The PDK used here is ASAP7 with modified .lib files: the timing, capacitance and power values were changed, while the .lef, .gds and wire RC files are unchanged. All results below are for the modified .lib, and differ from what the original PDK gives.

File: config.mk
export PLATFORM = asap7
export DESIGN_NAME = cpu_joypad_port
export DESIGN_NICKNAME = d
export VERILOG_FILES = /design/src/rtl/cpu_joypad_port_pkg.sv /design/src/rtl/cpu_joypad_port_shifter.sv /design/src/rtl/cpu_joypad_port.sv
export SDC_FILE = /design/constraint.sdc
export NUM_CORES = 1
export LEC_CHECK = 0
export BUFFER_PORTS_ARGS = -buffer_cell BUFx3_ASAP7_75t_R
export CAP_MARGIN = 20
export CORE_MARGIN = 2
export CORE_UTILIZATION = 35
export CORNER = TC
export CTS_BUF_LIST = BUFx8_ASAP7_75t_R BUFx16f_ASAP7_75t_R
export DETAILED_ROUTE_END_ITERATION = 7
export PLACE_DENSITY = 0.57
export SLEW_MARGIN = 25
export SYNTH_ARGS = -nofsm -noshare
export SYNTH_HDL_FRONTEND = slang
export SYNTH_SLANG_ARGS = --single-unit
export TC_NLDM_LIB_FILES = /design/modified/asap7sc7p5t_AO_RVT_TT_nldm_211120.lib /design/modified/asap7sc7p5t_INVBUF_RVT_TT_nldm_220122.lib /design/modified/asap7sc7p5t_OA_RVT_TT_nldm_211120.lib /design/modified/asap7sc7p5t_SIMPLE_RVT_TT_nldm_211120.lib /design/modified/asap7sc7p5t_SEQ_RVT_TT_nldm_220123.lib
File: constraint.sdc
# times in ps, capacitances in fF
create_clock -name clk -period 230 [get_ports clk]
set_clock_uncertainty 15 [all_clocks]
set_input_delay 46 -clock clk [delete_from_list [all_inputs] [get_ports clk]]
set_output_delay 46 -clock clk [all_outputs]
set_load 10 [all_outputs]
File: src/rtl/cpu_joypad_port_pkg.sv
// Shared types and constants for the NES controller port responder ($4016/$4017).
package cpu_joypad_port_pkg;

    typedef logic [7:0] data_logic_t;

    localparam logic [15:0] JOY_ADDR_P1     = 16'h4016;
    localparam logic [15:0] JOY_ADDR_P2     = 16'h4017;
    localparam data_logic_t JOY_OPEN_BUS    = 8'h40;
    localparam int          JOY_SYNC_STAGES = 2;

    localparam int                   JOY_COUNT_W   = 4;
    localparam logic [JOY_COUNT_W-1:0] JOY_COUNT_MAX = 4'd8;

    // First member lands in the MSB, so A ends up at bit 0 as on the wire.
    typedef struct packed {
        logic right;
        logic left;
        logic down;
        logic up;
        logic start;
        logic select;
        logic b;
        logic a;
    } joy_buttons_t;

    function automatic logic [JOY_COUNT_W-1:0] joy_count_inc(input logic [JOY_COUNT_W-1:0] count);
        return (count >= JOY_COUNT_MAX) ? JOY_COUNT_MAX : count + JOY_COUNT_W'(1);
    endfunction

endpackage

File: src/rtl/cpu_joypad_port_shifter.sv
// One controller port: button synchroniser, serial shift register, read counter
// and access-start detection so a held read strobe shifts only once.
module cpu_joypad_port_shifter
    import cpu_joypad_port_pkg::*;
#(
    parameter int SYNC_STAGES = JOY_SYNC_STAGES
) (
    input  logic         clk,
    input  logic         reset,
    input  joy_buttons_t buttons,
    input  logic         strobe,
    input  logic         sel,
    output logic         serial_bit
);

    joy_buttons_t           sync_q [SYNC_STAGES];
    joy_buttons_t           synced;
    data_logic_t            shift_q;
    logic [JOY_COUNT_W-1:0] count_q;
    logic                   prev_sel_q;
    logic                   access_start;

    always_ff @(posedge clk) begin
        if (reset) begin
            for (int i = 0; i < SYNC_STAGES; i++) begin
                sync_q[i] <= '0;
            end
        end else begin
            sync_q[0] <= buttons;
            for (int i = 1; i < SYNC_STAGES; i++) begin
                sync_q[i] <= sync_q[i-1];
            end
        end
    end

    assign synced       = sync_q[SYNC_STAGES-1];
    assign access_start = sel & ~prev_sel_q;

    // While strobe is high the register follows the pads; the load on the last
    // strobe-high cycle is the snapshot that later reads walk through.
    always_ff @(posedge clk) begin
        if (reset) begin
            shift_q    <= '0;
            count_q    <= '0;
            prev_sel_q <= 1'b0;
        end else begin
            prev_sel_q <= sel;
            if (strobe) begin
                shift_q <= synced;
                count_q <= '0;
            end else if (access_start) begin
                shift_q <= {1'b1, shift_q[7:1]};
                count_q <= joy_count_inc(count_q);
            end
        end
    end

    always_comb begin
        serial_bit = 1'b1;
        if (strobe) begin
            serial_bit = synced.a;
        end else if (count_q < JOY_COUNT_MAX) begin
            serial_bit = shift_q[0];
        end
    end

endmodule

File: src/rtl/cpu_joypad_port.sv
// CPU-bus responder for both controller ports: address decode, strobe register,
// read data mux. A write in the same cycle as a read wins and suppresses the read.
module cpu_joypad_port
    import cpu_joypad_port_pkg::*;
#(
    parameter logic [15:0] ADDR_P1     = JOY_ADDR_P1,
    parameter logic [15:0] ADDR_P2     = JOY_ADDR_P2,
    parameter data_logic_t OPEN_BUS    = JOY_OPEN_BUS,
    parameter int          SYNC_STAGES = JOY_SYNC_STAGES
) (
    input  logic         clk,
    input  logic         reset,
    input  logic [15:0]  addr,
    input  data_logic_t  data_in,
    input  logic         bus_we,
    input  logic         bus_oe,
    output data_logic_t  data_out,
    output logic         data_oe,
    input  joy_buttons_t pad1_buttons,
    input  joy_buttons_t pad2_buttons
);

    logic hit_p1;
    logic hit_p2;
    logic rd_p1;
    logic rd_p2;
    logic strobe_q;
    logic bit_p1;
    logic bit_p2;
    logic unused_data_bits;

    assign hit_p1 = (addr == ADDR_P1);
    assign hit_p2 = (addr == ADDR_P2);
    assign rd_p1  = bus_oe & ~bus_we & ~reset & hit_p1;
    assign rd_p2  = bus_oe & ~bus_we & ~reset & hit_p2;

    // Only bit 0 of a $4016 write is meaningful; $4017 writes belong to the APU.
    assign unused_data_bits = ^data_in[7:1];

    always_ff @(posedge clk) begin
        if (reset) begin
            strobe_q <= 1'b0;
        end else if (bus_we & hit_p1) begin
            strobe_q <= data_in[0];
        end
    end

    cpu_joypad_port_shifter #(.SYNC_STAGES(SYNC_STAGES)) u_pad1 (
        .clk        (clk),
        .reset      (reset),
        .buttons    (pad1_buttons),
        .strobe     (strobe_q),
        .sel        (rd_p1),
        .serial_bit (bit_p1)
    );

    cpu_joypad_port_shifter #(.SYNC_STAGES(SYNC_STAGES)) u_pad2 (
        .clk        (clk),
        .reset      (reset),
        .buttons    (pad2_buttons),
        .strobe     (strobe_q),
        .sel        (rd_p2),
        .serial_bit (bit_p2)
    );

    always_comb begin
        data_out = '0;
        data_oe  = 1'b0;
        if (rd_p1) begin
            data_out = {OPEN_BUS[7:1], bit_p1};
            data_oe  = 1'b1;
        end else if (rd_p2) begin
            data_out = {OPEN_BUS[7:1], bit_p2};
            data_oe  = 1'b1;
        end
    end

endmodule
File: asap7_excerpts/config.mk
# Some lines of asap7/config.mk
# A value set with ?= is a default, which the design's own settings replace.
export DONT_USE_CELLS          = *x1p*_ASAP7* *xp*_ASAP7*
export DONT_USE_CELLS          += SDF* ICG*
export PLACE_DENSITY ?= 0.60
export MIN_ROUTING_LAYER       ?= M2
export MIN_CLK_ROUTING_LAYER   ?= M4
export MAX_ROUTING_LAYER       ?= M7
File: asap7_excerpts/tech.lef
# Some lines of asap7/lef/asap7_tech_1x_201209.lef
LAYER M2
  TYPE ROUTING ;
  DIRECTION HORIZONTAL ;
  WIDTH 0.018 ;
  PITCH 0.045 0.036 ;
END M2
LAYER M3
  TYPE ROUTING ;
  DIRECTION VERTICAL ;
  PITCH 0.036 ;
  WIDTH 0.018 ;
END M3
LAYER M4
  TYPE ROUTING ;
  DIRECTION HORIZONTAL ;
  PITCH 0.048 ;
  WIDTH 0.024 ;
END M4
LAYER M5
  TYPE ROUTING ;
  DIRECTION VERTICAL ;
  PITCH 0.048 ;
  WIDTH 0.024 ;
END M5
LAYER M6
  TYPE ROUTING ;
  DIRECTION HORIZONTAL ;
  PITCH 0.064 ;
  WIDTH 0.032 ;
END M6
LAYER M7
  TYPE ROUTING ;
  DIRECTION VERTICAL ;
  PITCH 0.064 ;
  WIDTH 0.032 ;
  TYPE ROUTING ;
  DIRECTION VERTICAL ;
END M7
# Some lines of asap7/lef/asap7sc7p5t_28_R_1x_220121a.lef
SITE asap7sc7p5t
  CLASS CORE ;
  SIZE 0.054 BY 0.270 ;
END asap7sc7p5t
File: asap7_excerpts/setRC.tcl
# Some lines of asap7/setRC.tcl
# kohm/um and fF/um, for estimates until the routed wires are extracted.
set_layer_rc -layer M2 -resistance 4.62311E-02 -capacitance 1.84542E-01
set_layer_rc -layer M3 -resistance 3.63251E-02 -capacitance 1.53955E-01
set_layer_rc -layer M4 -resistance 2.03083E-02 -capacitance 1.89434E-01
set_layer_rc -layer M5 -resistance 1.93005E-02 -capacitance 1.71593E-01
set_layer_rc -layer M6 -resistance 1.18619E-02 -capacitance 1.76146E-01
set_layer_rc -layer M7 -resistance 1.25311E-02 -capacitance 1.47030E-01
set_wire_rc -signal -resistance 3.23151E-02 -capacitance 1.73323E-01
set_wire_rc -clock -resistance 5.13971E-02 -capacitance 1.44549E-01
File: asap7_excerpts/modified/cells.lib
/* modified .lib: these are not the original PDK's values */
/* Excerpt of the modified library that the flow read. It holds, for a selection of cell families,
   the type with the most instances after synthesis of run 1. It also covers part of the worst setup
   path after layout of run 1. Delay tables are given for some arcs of that path, cut to the rows
   and columns near its slews and loads. Where several tables fit an arc's edges, the slowest sets
   its delay; tables that set no delay on this path are left out. Further tables are examples, with
   their first few index points only. All files have the units and conditions of the first.
   Everything else is left out. */
/* /design/modified/asap7sc7p5t_AO_RVT_TT_nldm_211120.lib (modified) */
library (asap7sc7p5t_AO_RVT_TT_nldm_211120) {
  delay_model : table_lookup;
  capacitive_load_unit (1,ff);
  leakage_power_unit : "1pW";
  time_unit : "1ps";
  voltage_unit : "1V";
  nom_voltage : 0.7;
  lu_table_template (delay_template_7x7_x1) {
    variable_1 : input_net_transition;
    variable_2 : total_output_net_capacitance;
  }
  cell (AOI211x1_ASAP7_75t_R) {
    area : 0.17496;
    leakage_power () {
      value : 120.424;
    }
    pin (Y) {
      direction : output;
      function : "(!A1 * !B * !C) + (!A2 * !B * !C)";
      timing () {
        related_pin : "C";
        timing_sense : negative_unate;
        timing_type : combinational;
        when : "(!A1 * A2 * !B)";
        cell_fall (delay_template_7x7_x1) {
          index_1 ("5, 10, 20, 40");
          index_2 ("0.72, 1.44");
          values ( \
            "7.15654, 9.45584", \
            "8.74944, 11.0458", \
            "11.3707, 14.2468", \
            "15.0145, 18.9391" \
          );
        }
      }
    }
    pin (A1) {
      direction : input;
      capacitance : 0.813138;
    }
    pin (A2) {
      direction : input;
      capacitance : 0.896007;
    }
    pin (B) {
      direction : input;
      capacitance : 0.871865;
    }
    pin (C) {
      direction : input;
      capacitance : 0.954548;
    }
  }
}
/* /design/modified/asap7sc7p5t_INVBUF_RVT_TT_nldm_220122.lib (modified) */
library (asap7sc7p5t_INVBUF_RVT_TT_nldm_211120) {
  lu_table_template (delay_template_7x7_x1) {
    variable_1 : input_net_transition;
    variable_2 : total_output_net_capacitance;
  }
  cell (BUFx12f_ASAP7_75t_R) {
    area : 0.26244;
    pin (Y) {
      direction : output;
      function : "A";
      timing () {
        related_pin : "A";
        timing_sense : positive_unate;
        timing_type : combinational;
        cell_fall (delay_template_7x7_x1) {
          index_1 ("5, 10");
          index_2 ("5.76, 11.52");
          values ( \
            "14.7903, 16.9384", \
            "16.4905, 18.6444" \
          );
        }
      }
    }
    pin (A) {
      direction : input;
      capacitance : 1.82745;
    }
  }
  cell (BUFx2_ASAP7_75t_R) {
    area : 0.0729;
    leakage_power () {
      value : 177.354;
    }
    pin (Y) {
      direction : output;
      function : "A";
    }
    pin (A) {
      direction : input;
      capacitance : 0.416738;
    }
  }
  cell (INVx1_ASAP7_75t_R) {
    area : 0.04374;
    leakage_power () {
      value : 59.3442;
    }
    pin (Y) {
      direction : output;
      function : "!A";
      timing () {
        related_pin : "A";
        timing_sense : negative_unate;
        timing_type : combinational;
        cell_rise (delay_template_7x7_x1) {
          index_1 ("5, 10");
          index_2 ("0.72, 1.44, 2.88");
          values ( \
            "4.835, 6.88887, 10.9028", \
            "6.08955, 8.13113, 12.119" \
          );
        }
      }
    }
    pin (A) {
      direction : input;
      capacitance : 0.52074;
    }
  }
}
/* /design/modified/asap7sc7p5t_OA_RVT_TT_nldm_211120.lib (modified) */
library (asap7sc7p5t_OA_RVT_TT_nldm_211120) {
  lu_table_template (delay_template_7x7_x1) {
    variable_1 : input_net_transition;
    variable_2 : total_output_net_capacitance;
  }
  cell (OA21x2_ASAP7_75t_R) {
    area : 0.10206;
    leakage_power () {
      value : 161.818;
    }
    pin (Y) {
      direction : output;
      function : "(A1 * B) + (A2 * B)";
      timing () {
        related_pin : "A1";
        timing_sense : positive_unate;
        timing_type : combinational;
        cell_fall (delay_template_7x7_x1) {
          index_1 ("20, 40, 80");
          index_2 ("1.44, 2.88, 5.76");
          values ( \
            "17.4135, 19.6013, 23.2225", \
            "20.3104, 22.5134, 26.1605", \
            "24.6331, 26.9764, 30.7465" \
          );
        }
      }
    }
    pin (A1) {
      direction : input;
      capacitance : 0.549137;
    }
    pin (A2) {
      direction : input;
      capacitance : 0.579042;
    }
    pin (B) {
      direction : input;
      capacitance : 0.566927;
    }
  }
}
/* /design/modified/asap7sc7p5t_SIMPLE_RVT_TT_nldm_211120.lib (modified) */
library (asap7sc7p5t_SIMPLE_RVT_TT_nldm_211120) {
  lu_table_template (delay_template_7x7_x1) {
    variable_1 : input_net_transition;
    variable_2 : total_output_net_capacitance;
  }
  power_lut_template (power_template_7x7_x1) {
    variable_1 : input_transition_time;
    variable_2 : total_output_net_capacitance;
  }
  cell (AND2x2_ASAP7_75t_R) {
    area : 0.08748;
    leakage_power () {
      value : 224.679;
    }
    pin (Y) {
      direction : output;
      function : "(A * B)";
    }
    pin (A) {
      direction : input;
      capacitance : 0.439827;
    }
    pin (B) {
      direction : input;
      capacitance : 0.478953;
    }
  }
  cell (AND3x1_ASAP7_75t_R) {
    area : 0.08748;
    pin (Y) {
      direction : output;
      function : "(A * B * C)";
      timing () {
        related_pin : "C";
        timing_sense : positive_unate;
        timing_type : combinational;
        cell_rise (delay_template_7x7_x1) {
          index_1 ("40, 80");
          index_2 ("0.72, 1.44");
          values ( \
            "25.1758, 28.5028", \
            "29.0425, 32.4393" \
          );
        }
      }
    }
    pin (A) {
      direction : input;
      capacitance : 0.536677;
    }
    pin (B) {
      direction : input;
      capacitance : 0.503244;
    }
    pin (C) {
      direction : input;
      capacitance : 0.502584;
    }
  }
  cell (NAND3x2_ASAP7_75t_R) {
    area : 0.2916;
    leakage_power () {
      value : 346.277;
    }
    pin (Y) {
      direction : output;
      function : "(!A) + (!B) + (!C)";
      timing () {
        related_pin : "A";
        timing_sense : negative_unate;
        timing_type : combinational;
        cell_rise (delay_template_7x7_x1) {
          index_1 ("5, 10, 20");
          index_2 ("1.44, 2.88");
          values ( \
            "8.40932, 11.0965", \
            "9.81582, 12.514", \
            "12.6557, 15.4513" \
          );
        }
      }
      internal_power () {
        related_pin : "C";
        rise_power (power_template_7x7_x1) {
          index_1 ("5, 10, 20");
          index_2 ("1.44, 2.88");
          values ( \
            "0.6841, 0.684189", \
            "0.675165, 0.677571", \
            "0.665806, 0.661739" \
          );
        }
      }
    }
    pin (A) {
      direction : input;
      capacitance : 2.51165;
    }
    pin (B) {
      direction : input;
      capacitance : 2.45515;
    }
    pin (C) {
      direction : input;
      capacitance : 2.26544;
    }
  }
  cell (NOR2x1_ASAP7_75t_R) {
    area : 0.08748;
    leakage_power () {
      value : 134.583;
    }
    pin (Y) {
      direction : output;
      function : "(!A * !B)";
      timing () {
        related_pin : "A";
        timing_sense : negative_unate;
        timing_type : combinational;
        cell_rise (delay_template_7x7_x1) {
          index_1 ("5, 10");
          index_2 ("0.72, 1.44, 2.88");
          values ( \
            "8.07165, 10.5117, 15.3186", \
            "9.37932, 11.8386, 16.6705" \
          );
        }
      }
    }
    pin (A) {
      direction : input;
      capacitance : 0.710966;
    }
    pin (B) {
      direction : input;
      capacitance : 0.722198;
    }
  }
  cell (OR4x1_ASAP7_75t_R) {
    area : 0.10206;
    leakage_power () {
      value : 98.5979;
    }
    pin (Y) {
      direction : output;
      function : "(A) + (B) + (C) + (D)";
      timing () {
        related_pin : "A";
        timing_sense : positive_unate;
        timing_type : combinational;
        cell_rise (delay_template_7x7_x1) {
          index_1 ("5, 10");
          index_2 ("0.72, 1.44");
          values ( \
            "9.17762, 11.2623", \
            "10.3302, 12.405" \
          );
        }
      }
      internal_power () {
        related_pin : "D";
        rise_power (power_template_7x7_x1) {
          index_1 ("5, 10");
          index_2 ("0.72, 1.44, 2.88");
          values ( \
            "0.0827279, 0.0861316, 0.089096", \
            "0.0800835, 0.0833247, 0.086436" \
          );
        }
      }
    }
    pin (A) {
      direction : input;
      capacitance : 0.453093;
    }
    pin (B) {
      direction : input;
      capacitance : 0.41941;
    }
    pin (C) {
      direction : input;
      capacitance : 0.416311;
    }
    pin (D) {
      direction : input;
      capacitance : 0.431096;
    }
  }
  cell (TIELOx1_ASAP7_75t_R) {
    area : 0.04374;
    leakage_power () {
      value : 1.6887;
    }
    pin (L) {
      direction : output;
      function : "0";
    }
  }
}
/* /design/modified/asap7sc7p5t_SEQ_RVT_TT_nldm_220123.lib (modified) */
library (asap7sc7p5t_SEQ_RVT_TT_nldm_220123) {
  lu_table_template (delay_template_7x7) {
    variable_1 : input_net_transition;
    variable_2 : total_output_net_capacitance;
  }
  power_lut_template (passive_power_template_7x1) {
    variable_1 : input_transition_time;
  }
  cell (DFFHQNx1_ASAP7_75t_R) {
    area : 0.2916;
    leakage_power () {
      value : 229.737;
    }
    pin (QN) {
      direction : output;
      function : "IQN";
      timing () {
        related_pin : "CLK";
        timing_sense : non_unate;
        timing_type : rising_edge;
        cell_rise (delay_template_7x7) {
          index_1 ("10, 20");
          index_2 ("2.88, 5.76, 11.52");
          values ( \
            "67.5706, 82.207, 108.205", \
            "71.1553, 85.7929, 111.791" \
          );
        }
      }
    }
    pin (CLK) {
      direction : input;
      capacitance : 0.403526;
      internal_power () {
        when : "(!D * !QN)";
        fall_power (passive_power_template_7x1) {
          index_1 ("5, 10");
          values ( \
            "0.447593, 0.444916" \
          );
        }
      }
    }
    pin (D) {
      direction : input;
      capacitance : 0.474999;
    }
    ff (IQN,IQNN) {
      clocked_on : "CLK";
      next_state : "!D";
    }
  }
}
The following results are with the modified .lib, not the original.
; ---- Yosys cells after proc, flatten, opt, wreduce, memory -nomap -nowiden
; Memories as Yosys holds them, arrays and structs flattened.
; Index checks and enable logic that the tools add are counted.
[op_classes]
muxes = 21
order_cmp = 4
reduce_logical = 3
n_addsub = 2
bitwise = 15
eq_ne = 2
[ops]
columns = op, n
row1 = 2-to-1 mux 8 bit, 8
row2 = "equality test 16 x 15 -> 1 bit, second input constant", 2
row3 = 2-to-1 mux 7 bit, 2
row4 = 2-to-1 mux 1 bit, 9
row5 = "adder 4 x 1 -> 4 bit, second input constant", 2
row6 = "greater-or-equal comparator 4 bit, second input constant", 2
row7 = "< comparator 4 bit, second input constant", 2
row8 = 2-to-1 mux 4 bit, 2
row9 = bitwise AND 1 bit, 7
row10 = NOT 1 bit, 4
row11 = OR 1 bit, 4
row12 = nonzero test 2 bit, 2
row13 = OR reduction 2 bit, 1
[word_totals]
ramBits = 32
n_memories = 2
elab_cells = 56
ff_bits = 27
[mem_list]
columns = memory, words, word_bits, read_ports, rd_ports_with_merged_regs, wr, line_no
row1 = u_pad1.sync_q, 2, 8, 2, 0, 2, cpu_joypad_port_shifter.sv:16  ; joy_buttons_t sync_q [SYNC_STAGES];
row2 = u_pad2.sync_q, 2, 8, 2, 0, 2, cpu_joypad_port_shifter.sv:16

; ---- Depth between registers and ports, before layout
; Gate-level depths: netlist of run 1.
[depth]
ltp_word = 7
mapped_depth = 7

; ---- By module
; From an unflattened synthesis of run 1, not the netlist that was laid out.
[unflattened]
cells_unflattened = 254
area_unflattened_um2 = 35.050
[by_module_without_submodules]
columns = module, n_inst, area_each_um2, cells_per_inst
row1 = cpu_joypad_port_shifter, 2, 15.513, 104
row2 = cpu_joypad_port, 1, 4.024, 46

; ---- Least setup slack after synthesis of run 1
; OpenSTA, ideal clock, no wires.
[synth_timing]
kind = input-to-output
startpoint = in addr[14]
endpoint = out data_out[6]
stages = 5
arrival_ps = 199.0
slack_ps = -30.0
path_cell_list = INVx1 OR4x1 OR3x1 NOR3x1 BUFx2
[synth_between]
elab_chain_cells = 4
[synth_rtl]
columns = element, line_no
row1 = start: declaration, cpu_joypad_port.sv:13  ; input logic [15:0] addr,
row2 = equality test 16 x 15 -> 1 bit, cpu_joypad_port.sv:33  ; assign hit_p2 = (addr == ADDR_P2);
row3 = bitwise AND 1 bit, cpu_joypad_port.sv:35  ; assign rd_p2 = bus_oe & ~bus_we & ~reset & hit_p2;
row4 = 2-to-1 mux 7 bit, cpu_joypad_port.sv:72  ; end else if (rd_p2) begin
row5 = 2-to-1 mux 7 bit *, cpu_joypad_port.sv:69  ; if (rd_p1) begin
row6 = end: declaration, cpu_joypad_port.sv:17  ; output data_logic_t data_out,
; Every way passes the cells marked *; elsewhere a longest branch is shown, timed or not.

; ---- Worst setup path after layout of run 1
[layout_timing]
startpoint = reg strobe_q
endpoint = out data_out[0]
[layout_between]
elab_chain_cells = 3
[layout_rtl]
columns = element, line_no
row1 = start: declaration, cpu_joypad_port.sv:27  ; logic strobe_q;
row2 = start signal: assignment, cpu_joypad_port.sv:44  ; strobe_q <= data_in[0];
row3 = 2-to-1 mux 1 bit, cpu_joypad_port_shifter.sv:60  ; if (strobe) begin
row4 = 2-to-1 mux 7 bit, cpu_joypad_port.sv:72
row5 = 2-to-1 mux 7 bit *, cpu_joypad_port.sv:69
; Marks and branches as above.

; ---- The excerpt's cells in the synthesized netlist of run 1
[synth_cells_by_type]
columns = lib_cell, n, area_um2
row1 = DFFHQNx1, 59, 17.204
row2 = OR4x1, 31, 3.164
row3 = BUFx2, 26, 1.895
row4 = AND2x2, 23, 2.012
row5 = NOR2x1, 19, 1.662
row6 = INVx1, 18, 0.787
row7 = AND3x1, 15, 1.312
row8 = NAND3x2, 14, 4.082
row9 = AOI211x1, 4, 0.700
row10 = OA21x2, 3, 0.306
row11 = TIELOx1, 1, 0.044
row12 = types not in the excerpt (14), 52, 5.570
row13 = total, 265, 38.739

; ---- Cell delays on the worst setup path of the routed design of run 1
; With extracted wires. A load is pins plus wire; the timer also models wire resistance, so a delay can differ from the table's value at that load.
[layout_launch]
kind = reg-to-output
launch_clk_at_ps = 44.3
[layout_arcs]
columns = lib_cell, arc, edge_in_out, wire_delay_in_ps, input_transition_ps, load_cap_fF, cell_delay_ps, out_arrival_ps
row1 = DFFHQNx1, CLK to QN, rise to rise, 0.0, 11.9, 4.10, 74.3, 118.6
row2 = AND3x1, C to Y, rise to rise, 0.3, 53.5, 1.25, 28.9, 147.7
row3 = AOI211x1, C to Y, rise to fall, 0.1, 15.6, 0.85, 10.7, 158.5
row4 = OA21x2, A1 to Y, fall to fall, 0.1, 23.3, 2.08, 18.8, 177.4
row5 = BUFx12f, A to Y, fall to fall, 0.2, 8.8, 10.51, 16.8, 194.3
[layout_path_end]
arrival_ps = 196.6
required_time_ps = 169.0
slack_ps = -27.6

The following results are with the modified .lib, not the original.
==> results of run 1 <==
[flip-flops by register name, summed over array words and instances, names as in the netlist]
name	cells
u_pad1.sync_q	16
u_pad2.sync_q	16
u_pad1.shift_q	8
u_pad2.shift_q	8
u_pad1.count_q	4
u_pad2.count_q	4
strobe_q	1
u_pad1.prev_sel_q	1
u_pad2.prev_sel_q	1
[metrics by stage]
step	worst slack [ps]	TNS (ps)	hold WS (ps)	util	total power, uW
after global placement	-22.42	-356.0	33.36	0.4141	297.9
after CTS	-28.28	-28.28	12.24	0.4461	553.6
after global routing	-33.66	-33.66	10.84	0.4461	567.5
after detailed placement	-22.41	-355.1	33.77	0.4141	298.3
final	-27.55	-27.55	13.79	0.4461	548.1
after floorplan	-0.2178	-0.2178	33.15	-	280.1
[synth_stat cells (all sizes together)]
master and n:
AND3 15, BUF 29, OAI21 1, NAND2 2
AND4 7, DFFHQN 59, OR4 31, NOR2 19
AOI21 2, OR5 3, OR2 2, OA21 3
AOI211 4, NOR3 1, OR3 24, NAND3 15
INV 19, AND5 5, TIELO 1, AND2 23
[where the power goes]
group | switching (uW) | internal [uW]
Combinational | 23.2 | 28.0
Sequential | 2.24 | 243
Clock | 102 | 150
[repair_timing]
action / in CTS / in global routing
setup endpoints to repair: 1 / 1
setup buffers: 1 / 0
pin swaps: 2 / 0
hold buffers: 16 / 0
resized for setup: 4 / 0
endpoints found under the hold margin: 16 / 0
[worst max path at each step]
stage | start | endpoint | slack [ps] | cells past startpoint
floorplan | addr[14] | data_out[6] | -0.2 | 5
global placement | addr[10] | u_pad1.shift_q[4]$_SDFFE_PP0P_ | -22 | 6
detailed placement | addr[10] | u_pad1.shift_q[5]$_SDFFE_PP0P_ | -22 | 6
CTS | strobe_q$_SDFFE_PP0P_ | data_out[0] | -28 | 4
global route | strobe_q$_SDFFE_PP0P_ | data_out[0] | -34 | 4
finish | strobe_q$_SDFFE_PP0P_ | data_out[0] | -28 | 4
[cells by family (layout without fill, tap and decap cells)]
| kind of cell | Yosys count | in the layout | synth area share |
|---|---|---|---|
| AND/OR/NAND/NOR | 147 | 147 | 0.4388 |
| buffers and inverters | 48 | 111 | 0.08092 |
| other | 1 | 6 | 0.001129 |
| AO/OA/AOI/OAI | 10 | 10 | 0.03500 |
| flip-flops | 59 | 59 | 0.4441 |
[area by class of cell]
class | instances | area [sq um] | share of cell area
clock buffers | 9 | 1.575 | 0.03301
clock inverters | 6 | 0.4082 | 0.008557
inverters | 19 | 0.8748 | 0.01834
multi-input cells | 157 | 18.49 | 0.3875
flip-flops and latches | 59 | 17.20 | 0.3606
well taps | 76 | 2.216 | 0.04645
tie cells | 6 | 0.2624 | 0.005501
repair buffers | 77 | 6.678 | 0.1400
[layer usage]
metal,vias to the layer above,GRT usage,share of wire
M7,-,0,0
M6,0,0,0
M5,2,0.02378,0.087
M4,42,0.01878,0.069
M3,95,0.07071,0.46
M2,1183,0.07608,0.38
M1,1024,-,-
[critical path, stage by stage, from the launching register on]
cell	delay, ps
DFFHQNx1	74
AND3x1	29
AOI211x1	11
OA21x2	19
BUFx12f	17
==> run metrics, run 1 <==
maximum vdd drop 0.004205 V; Hold Path Class in -> reg; final hold violation count 0; placed instance count 377; M3 WL 288 microns; commonest cells after routing, fill and taps aside 60 x BUFx3, 59 x DFFHQNx1, 31 x OR4x1, 24 x OR3x1, 23 x AND2x2; Num CTS Buffers 9; via count 2346; ant diodes 0; MaxCap Viol Count 0; area leader, netlist DFFHQNx1; Ys Warns 1; status finished with violations; Final Instance Area 47.71 sq um; Die ar. 210.8 sq um; failing checks setup timing; Fillers 518; Post-Syn Area per Cell 0.1462 sq um; sequential area share after synthesis 0.4441; fmax 3.883 GHz; synth top area cells DFFHQNx1 44%, NAND3x2 11%, OR4x1 8.2%; first-pass GRT wire length 1063 microns; final wirelength 624 microns; Pre-antenna DRT Iters 2; slew margin rel. 0.5946; Rows 38; post-DR wirelength/cell 1.526 microns; Clk pin slew, worst setup/hold paths 12 ps; # setup viols final 1; die extent in y 14.52 microns; Leak 0.05254 uW; fin worst setup slack -27.55 ps; Max FO, Critical Path 6; vias per cell 5.736; GRT overflow 0; area of the core 106.9 sq um; vias in the first global route 2384; Worst R2R End u_pad1.count_q[1]$_SDFFE_PP0P_; Placer Congestion 0.5232; clock latency on the worst-skew pair 45 ps; Synth Instances 265; Yosys top cell area share 0.4441; pwr/cell area 11490 nW/um^2; commonest non-fill, non-tap cell in the layout BUFx3; period utilization 1.120; placed cell areas 44.28 sq um; Worst Hold Depth 3; DR iter-0 viols 67; root buf cell BUFx8; critical path class reg -> out; layout cell share with drive strength beyond 1 0.4144; Seq cells post-synth 59; Worst R2R Start strobe_q$_SDFFE_PP0P_; IO Count 53; Port Buf Inserts 39; minimum clock period 257.6 ps; maximum root-to-sink buffer count 2; M2 wire length 238 microns; largest net degree at the start of global routing 61; Max Slew Vio Count 0; HPWL Detailed 467.8 microns; fin cells 409; CTS H-tree lvls 3; Worst Hold Launch pad1_buttons[4]; Worst EP arrival 197 ps; R2R Setup Slk 16 ps; WP data required 169 ps; area delta synth->final 23.15%; startpoint class of the critical path register; CTS tree built; Initial Util 0.3623; CTS Sinks 59; count of cell types in the netlist 25; Reg2Reg Depth 5; unrepaired setup endpoints after global routing true; Die Wd 14.52 microns; DRC 0; WL M4 43 microns; Post-Syn Area 38.74 sq um; Worst Hold End u_pad1.sync_q[0][4]$_SDFF_PP0_; crit path capture type output port; nets 373; ANT nets after route 0; actual slew at the worst max-slew pin 129.7 ps; GRT Util Overall 0.03835
No activity file was read; power rests on OpenSTA's default activity.
==> run 2: changes to the inputs <==
--- a/config.mk
+++ b/config.mk
@@ -5,13 +5,16 @@
 export SDC_FILE = /design/constraint.sdc
 export NUM_CORES = 1
 export LEC_CHECK = 0
+export ABC_AREA = 1
 export BUFFER_PORTS_ARGS = -buffer_cell BUFx3_ASAP7_75t_R
 export CAP_MARGIN = 20
 export CORE_MARGIN = 2
 export CORE_UTILIZATION = 35
 export CORNER = TC
 export CTS_BUF_LIST = BUFx8_ASAP7_75t_R BUFx16f_ASAP7_75t_R
+export CTS_CLUSTER_SIZE = 24
 export DETAILED_ROUTE_END_ITERATION = 7
+export GPL_ROUTABILITY_DRIVEN = 0
 export PLACE_DENSITY = 0.57
 export SLEW_MARGIN = 25
 export SYNTH_ARGS = -nofsm -noshare
The following results are with the modified .lib, not the original.
==> run metrics, run 2 <==
fin worst setup slack -33.77 ps (was -27.55 ps); Yosys top cell area share 0.4275 (was 0.4441); CP peak stage delay 62 ps (was 74 ps); Initial Util 0.3592 (was 0.3623); clock latency on the worst-skew pair 45 ps (about the same); vias in the first global route 2411 (was 2384); post-DR wirelength/cell 1.263 microns (was 1.526 microns); area of the core 112.0 sq um (was 106.9 sq um); adder-cell share of the synthesized area 0 (unchanged); maximum root-to-sink buffer count 2 (unchanged); area leader, netlist DFFHQNx1 (unchanged); GRT overflow 0 (unchanged); die extent in y 14.72 microns (was 14.52 microns); slowest CP cell DFFHQNx1 (unchanged); HPWL Detailed 485.8 microns (was 467.8 microns); nets 456 (was 373); area delta synth->final 28.95% (was 23.15%); setup TNS -33.77 ps (was -27.55 ps); Ys Warns 1 (unchanged); CTS Sinks 59 (unchanged); Seq cells post-synth 59 (unchanged); vias per cell 4.919 (was 5.736); startpoint class of the critical path register (unchanged); Rows 39 (was 38); minimum clock period 263.8 ps (was 257.6 ps); top cells by count, synth 59 x DFFHQNx1, 55 x INVx1, 52 x NOR2x1, 44 x OAI21x1, 20 x OR2x2 (was 59 x DFFHQNx1, 31 x OR4x1, 26 x BUFx2, 24 x OR3x1, 23 x AND2x2); Max FO, Critical Path 4 (was 6); ant diodes 0 (unchanged); pwr/cell area 11110 nW/um^2 (was 11490 nW/um^2); unrepaired setup endpoints after global routing true (unchanged); IO Count 53 (unchanged); Leak 0.05978 uW (was 0.05254 uW); via count 2435 (was 2346); actual slew at the worst max-slew pin 63.14 ps (was 129.7 ps); Synth Instances 328 (was 265); GRT Util Overall 0.03794 (was 0.03835); count of cell types in the netlist 22 (was 25); top_reg_cell synth DFFHQNx1 (unchanged); simple-gate share of the synthesized area 0.2935 (was 0.4388); first-pass GRT wire length 1073 microns (was 1063 microns); Fillers 572 (was 518); dpl ws -8.480 ps (was -22.41 ps); MaxCap Viol Count 0 (unchanged); DR iter-0 viols 37 (was 67); biggest regs u_pad1.sync_q x16, u_pad2.sync_q x16 (unchanged); ANT nets after route 0 (unchanged); largest family of logic cells by synthesized area simple AND/OR/NAND/NOR gates (unchanged); Post-synth ARST share 0 (unchanged); period utilization 1.147 (was 1.120); synth top area cells DFFHQNx1 43%, OAI21x1 13%, NOR2x1 11% (was DFFHQNx1 44%, NAND3x2 11%, OR4x1 8.2%); layout cell share with drive strength beyond 1 0.4029 (was 0.4144); critical path class reg -> out (unchanged); commonest non-fill, non-tap cell in the layout DFFHQNx1 (was BUFx3); slew margin rel. 0.8027 (was 0.5946); root buf cell BUFx8 (unchanged); final hold violation count 0 (unchanged); Worst EP arrival 203 ps (was 197 ps); Num CTS Buffers 9 (unchanged); failing checks setup timing (unchanged); # setup viols final 1 (unchanged); largest net degree at the start of global routing 23 (was 61); Max Slew Vio Count 0 (unchanged); final wirelength 625 microns (was 624 microns); crit path capture type output port (unchanged); Post-Syn Area per Cell 0.1227 sq um (was 0.1462 sq um); Port Buf Inserts 39 (unchanged); DRC 0 (unchanged); CTS tree built (unchanged); post-synthesis xor/xnor area fraction 0 (unchanged); fmax 3.791 GHz (was 3.883 GHz); top-count cell post-synth DFFHQNx1 (unchanged); Hold Path Class in -> reg (unchanged); status finished with violations (unchanged); Pre-antenna DRT Iters 2 (unchanged); commonest cells after routing, fill and taps aside 59 x DFFHQNx1, 57 x BUFx3, 54 x INVx1, 50 x NOR2x1, 44 x OAI21x1 (was 60 x BUFx3, 59 x DFFHQNx1, 31 x OR4x1, 24 x OR3x1, 23 x AND2x2); Die Wd 14.72 microns (was 14.52 microns); CTS H-tree lvls 3 (unchanged); Clk pin slew, worst setup/hold paths 14 ps (was 12 ps); Post-Syn Area 40.24 sq um (was 38.74 sq um); crit-path cells BUFx3 -> OR2x2 -> AO21x1 -> NAND2x2 -> BUFx6f (was AND3x1 -> AOI211x1 -> OA21x2 -> BUFx12f); maximum vdd drop 0.003713 V (was 0.004205 V); WP data required 169 ps (about the same); Die ar. 216.7 sq um (was 210.8 sq um); post-synthesis compound-gate area fraction 0.1612 (was 0.03500); sequential area share after synthesis 0.4275 (was 0.4441)
==> run 2: cell type report <==
type | instances | area, sq um | area share
Timing Repair Buffer | 86 | 7.975 | 0.1537
Tap cell | 78 | 2.274 | 0.04383
Multi-Input combinational cell | 181 | 18.71 | 0.3605
Tie cell | 6 | 0.2624 | 0.005058
Sequential cell | 59 | 17.20 | 0.3316
Clock inverter | 6 | 0.4811 | 0.009272
Clock buffer | 10 | 1.750 | 0.03372
Inverter | 69 | 3.237 | 0.06238
==> run 2: metrics by stage <==
step | cells | hold slack, ps | power (uW) | cell area (sq um) | util
final | 495 | 14.16 | 576.4 | 51.89 | 0.4632
after floorplan | 333 | 32.10 | 280.9 | 40.77 | -
after global placement | 459 | 33.49 | 300.5 | 47.44 | 0.4235
after global routing | 495 | 11.48 | 595.9 | 51.89 | 0.4632
after detailed placement | 459 | 33.69 | 300.8 | 47.44 | 0.4235
after CTS | 493 | 13.03 | 581.0 | 51.42 | 0.4591
==> run 2: report_power, final <==
group | switching [uW] | internal, uW
registers | 1.95 | 243
clock network | 107 | 168
logic | 25.5 | 31.4
==> run 2: worst paths after layout <==
path,startpoint,end,slack [ps],cells past startpoint
worst max-delay path,strobe_q$_SDFFE_PP0P_,data_out[0],-34,5
worst min-delay path,pad1_buttons[5],u_pad1.sync_q[0][5]$_SDFF_PP0_,14,3
worst max register to register,strobe_q$_SDFFE_PP0P_,u_pad1.count_q[0]$_SDFFE_PP0P_,23,6
worst min register to register,u_pad2.sync_q[0][5]$_SDFF_PP0_,u_pad2.sync_q[0][13]$_SDFF_PP0_,32,1
==> run 2: kinds of logic after synthesis <==
logic type      count (synthesis)
buf+inv                        87
flops                          59
compound gates                 59
simple gates                  122
other cells                     1
==> run 2: routing by layer <==
| layer | GRT usage | up-vias | wire length, microns |
|---|---|---|---|
| M6 | 0 | 0 | 0 |
| M7 | 0 | - | 0 |
| M5 | 0.01315 | 0 | 16 |
| M3 | 0.07010 | 73 | 275 |
| M4 | 0.01542 | 18 | 50 |
| M1 | - | 1136 | - |
| M2 | 0.08731 | 1208 | 283 |
==> run 2: what timing repair did <==
| action | in CTS | in global routing |
|---|---|---|
| pin swaps | 7 | 6 |
| resized for setup | 11 | 8 |
| hold buffers | 17 | 0 |
| setup endpoints to repair | 3 | 3 |
| hold endpoints to repair | 17 | 0 |
| setup buffers | 1 | 2 |
| cloned | 0 | 0 |
==> run 2: critical path: cells and delay by family (launching register included) <==
kind                   cells  cell delay, ps
DFF                        1              62
buffers and inverters      2              44
and+or+nand+nor            2              28
AOI/OAI and AO/OA          1              22
==> run 3: changes to the inputs <==
--- a/config.mk
+++ b/config.mk
@@ -19,5 +19,7 @@
 export SLEW_MARGIN = 25
 export SYNTH_ARGS = -nofsm -noshare
 export SYNTH_HDL_FRONTEND = slang
+export SYNTH_HIERARCHICAL = 1
+export SYNTH_MINIMUM_KEEP_SIZE = 0
 export SYNTH_SLANG_ARGS = --single-unit
 export TC_NLDM_LIB_FILES = /design/modified/asap7sc7p5t_AO_RVT_TT_nldm_211120.lib /design/modified/asap7sc7p5t_INVBUF_RVT_TT_nldm_220122.lib /design/modified/asap7sc7p5t_OA_RVT_TT_nldm_211120.lib /design/modified/asap7sc7p5t_SIMPLE_RVT_TT_nldm_211120.lib /design/modified/asap7sc7p5t_SEQ_RVT_TT_nldm_220123.lib
The following results are with the modified .lib, not the original.
==> run metrics, run 3 <==
die extent in y 14.82 microns (was 14.72 microns); maximum vdd drop 0.003768 V (was 0.003713 V); post-DR wirelength/cell 1.227 microns (was 1.263 microns); top_reg_cell synth DFFHQNx1 (unchanged); IO Count 53 (unchanged); WL M4 83 microns (was 50 microns); CP peak stage delay 57 ps (was 62 ps); Die ar. 219.5 sq um (was 216.7 sq um); first-pass GRT wire length 996 microns (was 1073 microns); DR iter-0 viols 52 (was 37); CTS H-tree lvls 3 (unchanged); R2R Setup Slk 19 ps (was 23 ps); Worst R2R End u_pad1/shift_q[2]$_SDFFE_PP0P_ (was u_pad1.count_q[0]$_SDFFE_PP0P_); ANT nets after route 0 (unchanged); commonest non-fill, non-tap cell in the layout DFFHQNx1 (unchanged); Worst Hold Depth 3 (unchanged); M2 wire length 234 microns (was 283 microns); slew margin rel. 0.7800 (was 0.8027); crit-path cells INVx2 -> AO21x1 -> NAND2x1 -> INVx1 -> OAI21x1 -> OAI21x1 -> NOR2x2 -> BUFx6f (was BUFx3 -> OR2x2 -> AO21x1 -> NAND2x2 -> BUFx6f); CP top delay family flip-flops (unchanged); GRT Util Overall 0.03614 (was 0.03794); crit path buf inv count 3 (was 2); register area 17.20 sq um (unchanged); WP data required 169 ps (about the same); setup TNS -28.04 ps (was -33.77 ps); pwr/cell area 11030 nW/um^2 (was 11110 nW/um^2); Worst EP arrival 197 ps (was 203 ps); ant diodes 0 (unchanged); sequential area share after synthesis 0.4202 (was 0.4275); area delta synth->final 24.82% (was 28.95%); fin cells 471 (was 495); dpl ws -7.992 ps (was -8.480 ps); slowest CP cell DFFHQNx1 (unchanged); unrepaired setup endpoints after global routing true (unchanged); biggest regs u_pad1/sync_q x16, u_pad2/sync_q x16 (was u_pad1.sync_q x16, u_pad2.sync_q x16); final wirelength 578 microns (was 625 microns); Fillers 567 (was 572); Final Instance Area 51.10 sq um (was 51.89 sq um); DRC 0 (unchanged); Leak 0.06136 uW (was 0.05978 uW); most frequent CP cell OAI21x1; placed instance count 435 (was 459); CTS tree built (unchanged); Reg2Reg Depth 8 (was 6); Ys Warns 34 (was 1); Post-synth ARST share 0 (unchanged); count of cell types in the netlist 21 (was 22); minimum clock period 258.0 ps (was 263.8 ps); Worst Hold Launch data_in[0] (was pad1_buttons[5]); Worst Hold End strobe_q$_SDFFE_PP0P_ (was u_pad1.sync_q[0][5]$_SDFF_PP0_); root buf cell BUFx8 (unchanged); Max FO, Critical Path 8 (was 4); Post-Syn Area 40.94 sq um (was 40.24 sq um); area of the core 113.2 sq um (was 112.0 sq um); layout cell share with drive strength beyond 1 0.3944 (was 0.4029); Pre-antenna DRT Iters 2 (unchanged); top sig layer M5 (unchanged); Num CTS Buffers 9 (unchanged); Clk pin slew, worst setup/hold paths 11 ps (was 14 ps); commonest cells after routing, fill and taps aside 59 x DFFHQNx1, 56 x BUFx3, 48 x INVx1, 45 x OAI21x1, 44 x NOR2x1 (was 59 x DFFHQNx1, 57 x BUFx3, 54 x INVx1, 50 x NOR2x1, 44 x OAI21x1); startpoint class of the critical path register (unchanged); Worst R2R Start strobe_q$_SDFFE_PP0P_ (unchanged); Hold Path Class in -> reg (unchanged); synth top area cells DFFHQNx1 42%, OAI21x1 13%, NOR2x1 9.4% (was DFFHQNx1 43%, OAI21x1 13%, NOR2x1 11%); MaxCap Viol Count 0 (unchanged); final hold violation count 0 (unchanged); vias in the first global route 2262 (was 2411); top-count cell post-synth DFFHQNx1 (unchanged); Max Slew Vio Count 0 (unchanged); Synth Instances 308 (was 328); nets 432 (was 456); Die Wd 14.82 microns (was 14.72 microns); crit path capture type output port (unchanged); clock latency on the worst-skew pair 44 ps (was 45 ps); GRT overflow 0 (unchanged); M3 WL 226 microns (was 275 microns); Yosys top cell area share 0.4202 (was 0.4275); Initial Util 0.3618 (was 0.3592); CTS Sinks 59 (unchanged); maximum root-to-sink buffer count 2 (unchanged); placed cell areas 47.12 sq um (was 47.44 sq um); multi-input logic area 19.26 sq um (was 18.71 sq um); Rows 39 (unchanged); via count 2307 (was 2435); # setup viols final 1 (unchanged); Port Buf Inserts 39 (unchanged); HPWL Detailed 461.8 microns (was 485.8 microns); period utilization 1.122 (was 1.147); status finished with violations (unchanged); fin worst setup slack -28.04 ps (was -33.77 ps); top cells by count, synth 59 x DFFHQNx1, 46 x INVx1, 45 x OAI21x1, 44 x NOR2x1, 23 x NAND2x1 (was 59 x DFFHQNx1, 55 x INVx1, 52 x NOR2x1, 44 x OAI21x1, 20 x OR2x2); actual slew at the worst max-slew pin 70.39 ps (was 63.14 ps); vias per cell 4.898 (was 4.919); fmax 3.875 GHz (was 3.791 GHz); Post-Syn Area per Cell 0.1329 sq um (was 0.1227 sq um); largest net degree at the start of global routing 24 (was 23); failing checks setup timing (unchanged); critical path class reg -> out (unchanged); Seq cells post-synth 59 (unchanged); area leader, netlist DFFHQNx1 (unchanged); CP Depth 8 (was 5)
## run 3: cell count changes after synthesis, moves of 8 or more
cell    delta
AO21x1    -10
INVx1      -9
NOR2x1     -8
NOR2x2    +18
OR2x2     -18
## run 3: report_power, final
| part | internal (uW) | switching, uW | total [uW] |
|---|---|---|---|
| Combinational | 24.3 | 23.3 | 47.7 |
| Sequential | 244 | 2.74 | 246 |
| Clock | 176 | 93.5 | 270 |
## run 3: worst reg2reg max path: stages, from the launching register on
cell and delay (ps):
DFFHQNx1 55, INVx2 16, BUFx3 20, BUFx3 20
INVx6 10, NAND2x2 22, BUFx3 24, OAI21x1 9
NOR2x2 9
## run 3: layer usage
metal / GRT usage / vias to the layer above
M5: 0.02029 / 0
M3: 0.05887 / 75
M1: - / 1066
M4: 0.03148 / 25
M2: 0.07036 / 1141
M6: 0 / 0
M7: 0 / -
## run 3: cell type report
| type | instances | area share |
|---|---|---|
| clock buffers | 11 | 0.03766 |
| clock inverters | 5 | 0.004850 |
| well taps | 78 | 0.04451 |
| tie cells | 6 | 0.005136 |
| inverters | 57 | 0.05621 |
| flip-flops and latches | 59 | 0.3367 |
| multi-input cells | 176 | 0.3769 |
| repair buffers | 79 | 0.1381 |
## run 3: what timing repair did
item	4_1_cts	5_1_grt
hold buffers	16	0
endpoints found under the setup margin	3	3
hold endpoints to repair	16	0
setup buffers	3	1
resized for setup	4	3
pin swaps	0	1
## run 3: logic make-up (layout without fill, tap and decap cells)
family | count (synthesis) | count (layout) | share of synthesized area
other | 1 | 6 | 0.001068
buffers and inverters | 72 | 152 | 0.1115
AND/OR/NAND/NOR | 127 | 127 | 0.3291
AO/OA/AOI/OAI | 49 | 49 | 0.1382
flip-flops | 59 | 59 | 0.4202
## run 3: worst max path at each step
stage,to,from
after floorplan,data_out[6],addr[5]
after global placement,data_out[0],addr[14]
after detailed placement,data_out[0],addr[14]
after CTS,data_out[0],strobe_q$_SDFFE_PP0P_
after global routing,data_out[0],strobe_q$_SDFFE_PP0P_
final,data_out[0],strobe_q$_SDFFE_PP0P_
## run 3: per-stage QoR
step / hold slack (ps) / power, uW / util
after floorplan: 31.44 / 280.1 / -
after global placement: 33.40 / 295.2 / 0.4164
after detailed placement: 33.71 / 295.6 / 0.4164
after CTS: 2.942 / 569.3 / 0.4501
after global routing: 4.243 / 581.6 / 0.4516
final: 3.895 / 563.9 / 0.4516
